`src/rtl/ripple_down_monitor.sv`:
```
// Consumer of the asynchronous ripple down counter: synchronises and debounces
// the raw count, accepts stable values, and checks that each accepted step is a decrement by one.
module ripple_down_monitor #(
  parameter int WIDTH         = 4,
  parameter int STABLE_CYCLES = 2,
  parameter int WRAP_W        = 8
) (
  input  logic              clk,
  input  logic              rst,
  input  logic              clr,
  input  logic [WIDTH-1:0]  cnt_in,
  output logic [WIDTH-1:0]  cnt_out,
  output logic              valid_out,
  output logic              wrap_pulse,
  output logic [WRAP_W-1:0] wrap_count,
  output logic              step_err,
  output logic              err_sticky,
  output logic              seeded
);

  localparam int STAB_W = $clog2(STABLE_CYCLES + 1);
  localparam logic [STAB_W-1:0] STAB_MAX = STAB_W'(STABLE_CYCLES);
  localparam logic [WIDTH-1:0]  ONES     = '1;

  typedef enum logic {SEED, TRACK} state_e;

  logic [WIDTH-1:0]  sync1_q, sync2_q;
  logic [WIDTH-1:0]  cand_q, cand_d;
  logic [STAB_W-1:0] stab_q, stab_d;
  state_e            state_q, state_d;
  logic [WIDTH-1:0]  cnt_out_q, cnt_out_d;
  logic              valid_q, valid_d;
  logic              wrap_q, wrap_d;
  logic              err_q, err_d;
  logic              sticky_q, sticky_d;
  logic [WRAP_W-1:0] wrap_cnt_q, wrap_cnt_d;
  logic [WIDTH-1:0]  dec_val;
  logic              accept;

  assign dec_val = cnt_out_q - WIDTH'(1);

  always_comb begin
    // NOTE: every combinational output gets a default first so no path leaves it unassigned (no latches).
    cand_d = cand_q;
    stab_d = stab_q;
    accept = 1'b0;
    if (sync2_q != cand_q) begin
      cand_d = sync2_q;
      stab_d = STAB_W'(1);
      accept = (STAB_MAX == STAB_W'(1));
    end else if (stab_q < STAB_MAX) begin
      stab_d = stab_q + STAB_W'(1);
      accept = (stab_d == STAB_MAX);
    end
    // clr freezes the candidate and discards any coincident accept.
    if (clr) begin
      cand_d = cand_q;
      stab_d = '0;
      accept = 1'b0;
    end
  end

  always_comb begin
    state_d    = state_q;
    cnt_out_d  = cnt_out_q;
    valid_d    = 1'b0;
    wrap_d     = 1'b0;
    err_d      = 1'b0;
    sticky_d   = sticky_q;
    wrap_cnt_d = wrap_cnt_q;
    if (clr) begin
      state_d    = SEED;
      sticky_d   = 1'b0;
      wrap_cnt_d = '0;
    end else if (accept) begin
      unique case (state_q)
        SEED: begin
          cnt_out_d = sync2_q;
          valid_d   = 1'b1;
          state_d   = TRACK;
        end
        TRACK: begin
          // A value equal to the current output is a glitch that settled back.
          if (sync2_q != cnt_out_q) begin
            cnt_out_d = sync2_q;
            valid_d   = 1'b1;
            if (sync2_q == dec_val) begin
              if (cnt_out_q == '0) begin
                wrap_d     = 1'b1;
                wrap_cnt_d = wrap_cnt_q + WRAP_W'(1);
              end
            end else begin
              err_d    = 1'b1;
              sticky_d = 1'b1;
            end
          end
        end
        default: state_d = SEED;
      endcase
    end
  end

  // NOTE: sequential state uses non-blocking assignments so all flops update together at the edge.
  always_ff @(posedge clk or posedge rst) begin
    if (rst) begin
      sync1_q    <= ONES;
      sync2_q    <= ONES;
      cand_q     <= ONES;
      stab_q     <= '0;
      state_q    <= SEED;
      cnt_out_q  <= ONES;
      valid_q    <= 1'b0;
      wrap_q     <= 1'b0;
      err_q      <= 1'b0;
      sticky_q   <= 1'b0;
      wrap_cnt_q <= '0;
    end else begin
      sync1_q    <= cnt_in;
      sync2_q    <= sync1_q;
      cand_q     <= cand_d;
      stab_q     <= stab_d;
      state_q    <= state_d;
      cnt_out_q  <= cnt_out_d;
      valid_q    <= valid_d;
      wrap_q     <= wrap_d;
      err_q      <= err_d;
      sticky_q   <= sticky_d;
      wrap_cnt_q <= wrap_cnt_d;
    end
  end

  assign cnt_out    = cnt_out_q;
  assign valid_out  = valid_q;
  assign wrap_pulse = wrap_q;
  assign wrap_count = wrap_cnt_q;
  assign step_err   = err_q;
  assign err_sticky = sticky_q;
  assign seeded     = (state_q == TRACK);

endmodule

```
`config.mk`:
```
export PLATFORM = ihp-sg13g2
export DESIGN_NAME = ripple_down_monitor
export DESIGN_NICKNAME = d
export VERILOG_FILES = /design/src/rtl/ripple_down_monitor.sv
export SDC_FILE = /design/constraint.sdc
export NUM_CORES = 1
export LEC_CHECK = 0
export BUFFER_PORTS_ARGS = -buffer_cell sg13g2_buf_2
export CORE_ASPECT_RATIO = 0.9
export CORE_UTILIZATION = 50
export DETAILED_ROUTE_END_ITERATION = 8
export GPL_TIMING_DRIVEN = 0
export HOLD_SLACK_MARGIN = 0.1
export PLACE_DENSITY = 0.87
export SLEW_MARGIN = 20
export SYNTH_ARGS = -nofsm -noshare
export SYNTH_HDL_FRONTEND = slang
export SYNTH_SLANG_ARGS = --single-unit
```
`constraint.sdc`:
```
create_clock -name clk -period 1.3 [get_ports clk]
set_input_delay 0.195 -clock clk [delete_from_list [all_inputs] [get_ports clk]]
set_output_delay 0.195 -clock clk [all_outputs]
set_load 0.02 [all_outputs]
```
==> results by group, run 1 <==
Clock tree
  • Root buffer cell: buf_4
  • Clock sink count: 31
  • Cts bufs inserted: 9
  • Htree depth: 3
  • Worst skew pair latency: ~0.21 ns
  • CTS tree: built
  • CTS clk-pin slew, worst paths: roughly 0.030 ns
  • Clk buf depth: 2

STA
  • Clock Skew: 0.00324 ns
  • Fmax: 784 MHz
  • Worst Slack Setup Final: 0.0244 ns
  • Max-fanout violation count: 0
  • Final-report hold violation count: 0
  • Tcrit/Tclk final: 98.1%
  • Slew Viols, Final: 0
  • Final Setup Violations: 0
  • RSZ-0062 raised after global routing: true
  • Relative slew margins: 88.6%
  • Final min period: 1.28 ns
  • Least-Margin Pin Slew: 0.285 ns

Synthesis
  • Distinct cell type count after synthesis: 26
  • Syn nets: between 100 and 150
  • Synth Flop Type: dfrbpq_1
  • Share of the synthesized area in the top cell type: between 50% and 60%
  • Commonest cells post-synth: 31 x dfrbpq_1, 13 x inv_1, 8 x mux2_1, 8 x nor2_1, 8 x xor2_1
  • Mapped Cells: 126
  • Largest area contributor in the netlist: dfrbpq_1
  • Synth area leaders: dfrbpq_1 60%, mux2_1 5.7%, xor2_1 4.6%
  • Sequential-to-total area share from yosys stat: 60.0%
  • Yosys reg bits: 31
  • Mean post-synth cell area: between 20 and 25 um^2
  • Count leader, synth: dfrbpq_1
  • Compound-Gate Fraction of Synth Area: 5.37%
  • Post-Syn Area: around 2500 um^2
  • Post-synthesis mux area share: 5.73%
  • Main combinational cell family by area after synthesis: simple AND/OR/NAND/NOR gates
  • Synth warn: 1
  • Xor/xnor share of the synthesized area: 8.02%
  • Simple-gate area share of the yosys netlist: 16.3%

Floorplanning
  • Die height: just over 100 um
  • Tapcell count: 0
  • # rows: 17
  • Die Wd: ~110 um
  • Core Area: 4780 um^2
  • Initial core utilization: 53.0%
  • Die footprint: about 11000 um^2
  • I/O pin total: 24

Critical path
  • Critical R2R Launch: sync2_q[2]
  • Crit end category: flip-flop
  • Crit path from: sync2_q[2]
  • Worst R2R Path Depth: 8
  • Critical Path AT: between 1 and 1.5 ns
  • Worst Setup Start Kind: flip-flop
  • Critical path required time: 1.38 ns
  • Critical path peak fanout: 8
  • Crit Path Class: flip-flop to flip-flop

Place
  • Post-DP Area: 2790 um^2
  • I/O Buffers: 22
  • Post-DP HPWL: 3.05 mm
  • Dpl ws: -0.383 ns
  • GPL Wtd Cong: 0.473

Hold path
  • HP Start: sync1_q[1]
  • WHS Path Cells: 0
  • Min-delay worst type: flip-flop to flip-flop

Power
  • Psw: 0.410 mW
  • Switching fraction of total power: between 10% and 20%
  • Comb power frac: 13.3%
  • Power Density: 704 nW/um^2
  • Internal: roughly 1.8 mW
  • Maximum vdd drop: ~6.1 mV
  • Clock share of power: roughly a fifth
  • P_leak: around 120 nW
  • Sequential Power Share: 65.6%
  • Overall power: between 2 and 2.5 mW

Layout
  • Post-route cell area: 3120 um^2
  • Area Overhead vs Synth: 23.1%
  • Ratio of cells with drive above 1 in the final layout: 25.8%
  • Ant. Diodes: 0
  • Nets: around 190
  • Filler cells: between 200 and 250

GRT
  • First-pass GRT wire length: roughly 7 mm
  • Initial antenna violation count: 0
  • Metal4 GRT Util: 0.0851%
  • Maximum number of pins on one net before global-route repair: 9
  • Total GRT Usage: approximately 5.7%
  • Vias in the first global route: 1115
  • Metal2 usage: 14.6%
  • Most used routing layer: Metal2
  • Global route overflow: 0
  • Metal3 Usage GRT: just under 9%

Routing
  • Final ANT Viol Nets: 0
  • Vias per cell: 6.11
  • Post-detailed-routing wire length: between 4 and 5 mm
  • DR vias: 1088
  • Drt drc: 0
  • DR WL/cell: approximately 24 um
  • Initial DRT Pass Iterations: 4
  • Drt initial violations: 94

Run
  • Maxcap violations: 0

Outcome
  • Outcome: completed
-- state kept, by name, summed over array words and instances, names as in the netlist --
name	count
wrap_count	8
cand_q	4
cnt_out	4
sync1_q	4
sync2_q	4
stab_q	2
err_sticky	1
seeded	1
step_err	1
valid_out	1
wrap_pulse	1
-- power by group through the flow --
stage	Clock (mW)	Sequential, mW	Combinational [mW]
after floorplan	0	1.43	0.183
after global placement	0	1.44	0.243
after CTS	0.477	1.44	0.283
final	0.463	1.44	0.291
after detailed placement	0	1.45	0.258
after global routing	0.518	1.45	0.318
-- layer usage --
layer   share of wire, %  vias to the layer above  wire length, um
Metal5                 0                        -                0
Metal4               3.4                        0              144
Metal3                42                       36             1780
Metal2                55                      502             2340
Metal1                 -                      550                -
-- path summary, 6_finish.rpt --
path	to	slack, ns
worst min-delay path	sync2_q[1]	0.19
worst max-delay path	wrap_count[7]	0.02
min in group asynchronous	wrap_pulse	0.22
worst min register to register	sync2_q[1]	0.19
worst max register to register	wrap_count[7]	0.02
max in group asynchronous	seeded	0.51
-- repair_timing --
action	CTS	global route
setup endpoints to repair	14	11
setup buffers	5	4
hold buffers	4	0
gates resized for setup	8	6
hold endpoints to repair	4	0
pin swaps	2	6
-- final cells by class --
type                       count  area, um^2  area share, %
sequential                    31        1530           48.9
multi-input combinational     78         925           29.7
timing repair buffer          43         439           14.1
clock buffer                   9         131           4.19
inverter                      13        70.8           2.27
buffer                         3        21.8          0.698
clock inverter                 1        5.44          0.175
-- logic make-up after synthesis --
group | after synthesis
xor gates and xnor gates | 14
and+or+nand+nor | 42
buffers and inverters | 17
muxes | 8
DFF | 31
AOI/OAI and AO/OA | 14
-- per-stage QoR --
stage	utilization (%)	TNS, ns	hold slack (ns)	std cells
floorplan	-	0	0.184	126
global placement	57.2	-0.443	0.184	148
detailed placement	58.4	-2.67	0.186	156
CTS	64.2	0	0.196	175
global route	65.2	-0.282	0.202	178
finish	65.2	0	0.194	178
-- cells in the final DEF, fill, tap and decap left out, types with 3 or more instances in the layout --
cell / n
inv_1: 14
dfrbpq_2: 4
nor2_1: 8
nand2_1: 3
buf_2: 25
xor2_1: 8
mux2_1: 8
dlygate4sd3_1: 4
dfrbpq_1: 27
buf_4: 10
nor2b_1: 3
a21oi_1: 5
buf_1: 15
o21ai_1: 5
xnor2_1: 6
nand4_1: 6
and2_1: 3
-- worst max-delay path, stage by stage (launching register included) --
cell	delay [ns]
dfrbpq_2	0.21
buf_16	0.09
xor2_1	0.10
nor4_2	0.16
buf_2	0.12
nand4_1	0.11
buf_4	0.12
or3_1	0.14
a21oi_1	0.08
Note: power is estimated with default switching activity, not from simulation.
==> run 2: changes to the inputs <==
--- a/config.mk
+++ b/config.mk
@@ -7,6 +7,7 @@
 export LEC_CHECK = 0
 export BUFFER_PORTS_ARGS = -buffer_cell sg13g2_buf_2
 export CORE_ASPECT_RATIO = 0.9
+export CORE_MARGIN = 25
 export CORE_UTILIZATION = 50
 export DETAILED_ROUTE_END_ITERATION = 8
 export GPL_TIMING_DRIVEN = 0
==> results by group, run 2 (synthesis results as in run 1) <==
Outcome
  • Outcome: completed

Layout
  • Most common cell after layout, fill and taps aside: dfrbpq_1
  • Ant. Diodes: 0
  • Nets: 185
  • Most frequent cells in the layout: 27 x dfrbpq_1, 24 x buf_2, 15 x buf_1
  • Ratio of cells with drive above 1 in the final layout: 25.4%
  • Area Overhead vs Synth: 22.8%
  • Post-route insts no fill: 177
  • Filler cells: approximately 240
  • Max FFs per register: 8

STA
  • Max-fanout violation count: 0
  • Least-Margin Pin Slew: 0.269 ns
  • Final Setup Violations: 0
  • Final setup TNS: 0 ns
  • Tcrit/Tclk final: 96.4%
  • Slew Viols, Final: 0
  • RSZ-0062 raised after global routing: true
  • Worst Slack Setup Final: 0.0466 ns
  • Hold slack: roughly 0.19 ns
  • Final min period: around 1.3 ns
  • Relative slew margins: around 90%
  • Final-report hold violation count: 0
  • Fmax: approximately 800 MHz
  • Clock Skew: 0.00348 ns

GRT
  • Metal4 GRT Util: less than 1%
  • Metal3 Usage GRT: approximately 6.5%
  • Maximum number of pins on one net before global-route repair: 9
  • Global route overflow: 0
  • Most used routing layer: Metal2
  • Metal2 usage: 12.8%
  • Total GRT Usage: 4.67%
  • Initial antenna violation count: 0
  • Vias in the first global route: roughly 1100
  • First-pass GRT wire length: 7.34 mm

Floorplanning
  • I/O pin total: 24
  • Die height: 118 um
  • Die footprint: 14700 um^2
  • Initial core utilization: 53.0%
  • Die Wd: about 130 um
  • # rows: 17
  • Tapcell count: 0
  • Core Area: 4780 um^2

Power
  • Maximum vdd drop: 4.85 mV
  • Power Density: 711 nW/um^2
  • P_leak: 123 nW

Clock tree
  • Clk buf depth: 2
  • Worst skew pair latency: 0.22 ns
  • CTS tree: built
  • Cts bufs inserted: 9
  • CTS clk-pin slew, worst paths: roughly 0.04 ns
  • Root buffer cell: buf_4
  • Htree depth: 3
  • Clock sink count: 31

Place
  • Dpl ws: -0.384 ns
  • Post-DP HPWL: 3.33 mm
  • Placed cells: 156
  • I/O Buffers: 22
  • GPL Wtd Cong: 0.507

Critical path
  • Critical Path AT: roughly 1.4 ns
  • Worst Setup Start Kind: flip-flop
  • Crit end category: flip-flop
  • Critical path peak fanout: 7
  • Critical path required time: between 1 and 1.5 ns
  • Crit Path Class: flip-flop to flip-flop

Hold path
  • Min-delay worst type: flip-flop to flip-flop

Routing
  • Drt initial violations: 80
  • DR WL/cell: roughly 26 um
  • Final ANT Viol Nets: 0
  • Drt drc: 0
  • Initial DRT Pass Iterations: 4
  • Vias per cell: 5.92
  • DR vias: 1048
  • Post-detailed-routing wire length: 4.68 mm

Run
  • Maxcap violations: 0
run 2: cell count changes in the layout (fill, tap and decap cells not counted), sizes merged:
cell,previous run,this run
buf,51,50
run 2: what timing repair did:
item,in CTS,in global routing
endpoints found under the setup margin,14,11
pin swaps,2,3
endpoints found under the hold margin,4,0
cloned,0,0
hold buffers,4,0
setup buffers,5,4
resized for setup,9,5
run 2: path summary, 6_finish.rpt:
kind | start | end | slack [ns] | cells after the start
worst min-delay path | sync1_q[1] | sync2_q[1] | 0.19 | 0
min in group asynchronous | rst | wrap_pulse | 0.21 | 2
max in group asynchronous | rst | wrap_count[6] | 0.49 | 4
worst max-delay path | sync2_q[2] | wrap_count[5] | 0.05 | 9
worst max register to register | sync2_q[2] | wrap_count[5] | 0.05 | 9
worst min register to register | sync1_q[1] | sync2_q[1] | 0.19 | 0
run 2: cell type report:
| class | instances | area, um^2 | area share (%) |
|---|---|---|---|
| plain buffers | 2 | 14.5 | 0.467 |
| clock buffers | 9 | 131 | 4.20 |
| clock inverters | 1 | 5.44 | 0.175 |
| inverters | 13 | 70.8 | 2.28 |
| multi-input cells | 78 | 925 | 29.8 |
| flip-flops and latches | 31 | 1530 | 49.1 |
| repair buffers | 43 | 437 | 14.1 |
run 2: worst max-delay path, cell delays in order, from the launching register on:
cell and delay, ns:
dfrbpq_2 0.21, buf_16 0.08, xor2_1 0.11, nor4_2 0.15, buf_2 0.12, nand4_1 0.11
buf_4 0.12, buf_1 0.07, o21ai_1 0.08, a21oi_1 0.07
run 2: power breakdown:
group | internal (mW) | switching [mW] | total (mW)
logic | 0.149 | 0.149 | 0.298
clock network | 0.255 | 0.217 | 0.472
registers | 1.38 | 0.0595 | 1.44
total | 1.79 | 0.426 | 2.21
run 2: layer usage:
layer   wire length, um  part of all wire, %  up-vias
Metal5                0                    0        -
Metal4              181                  3.9        0
Metal3             1880                   40       27
Metal2             2620                   56      469
Metal1                -                    -      552
run 2: per-stage QoR:
step / utilization (%) / cell area, um^2 / total power, mW
CTS: 64.4 / 3080 / 2.22
global placement: 57.2 / 2730 / 1.69
global route: 65.0 / 3110 / 2.31
floorplan: - / 2530 / 1.61
finish: 65.0 / 3110 / 2.21
detailed placement: 58.4 / 2790 / 1.71
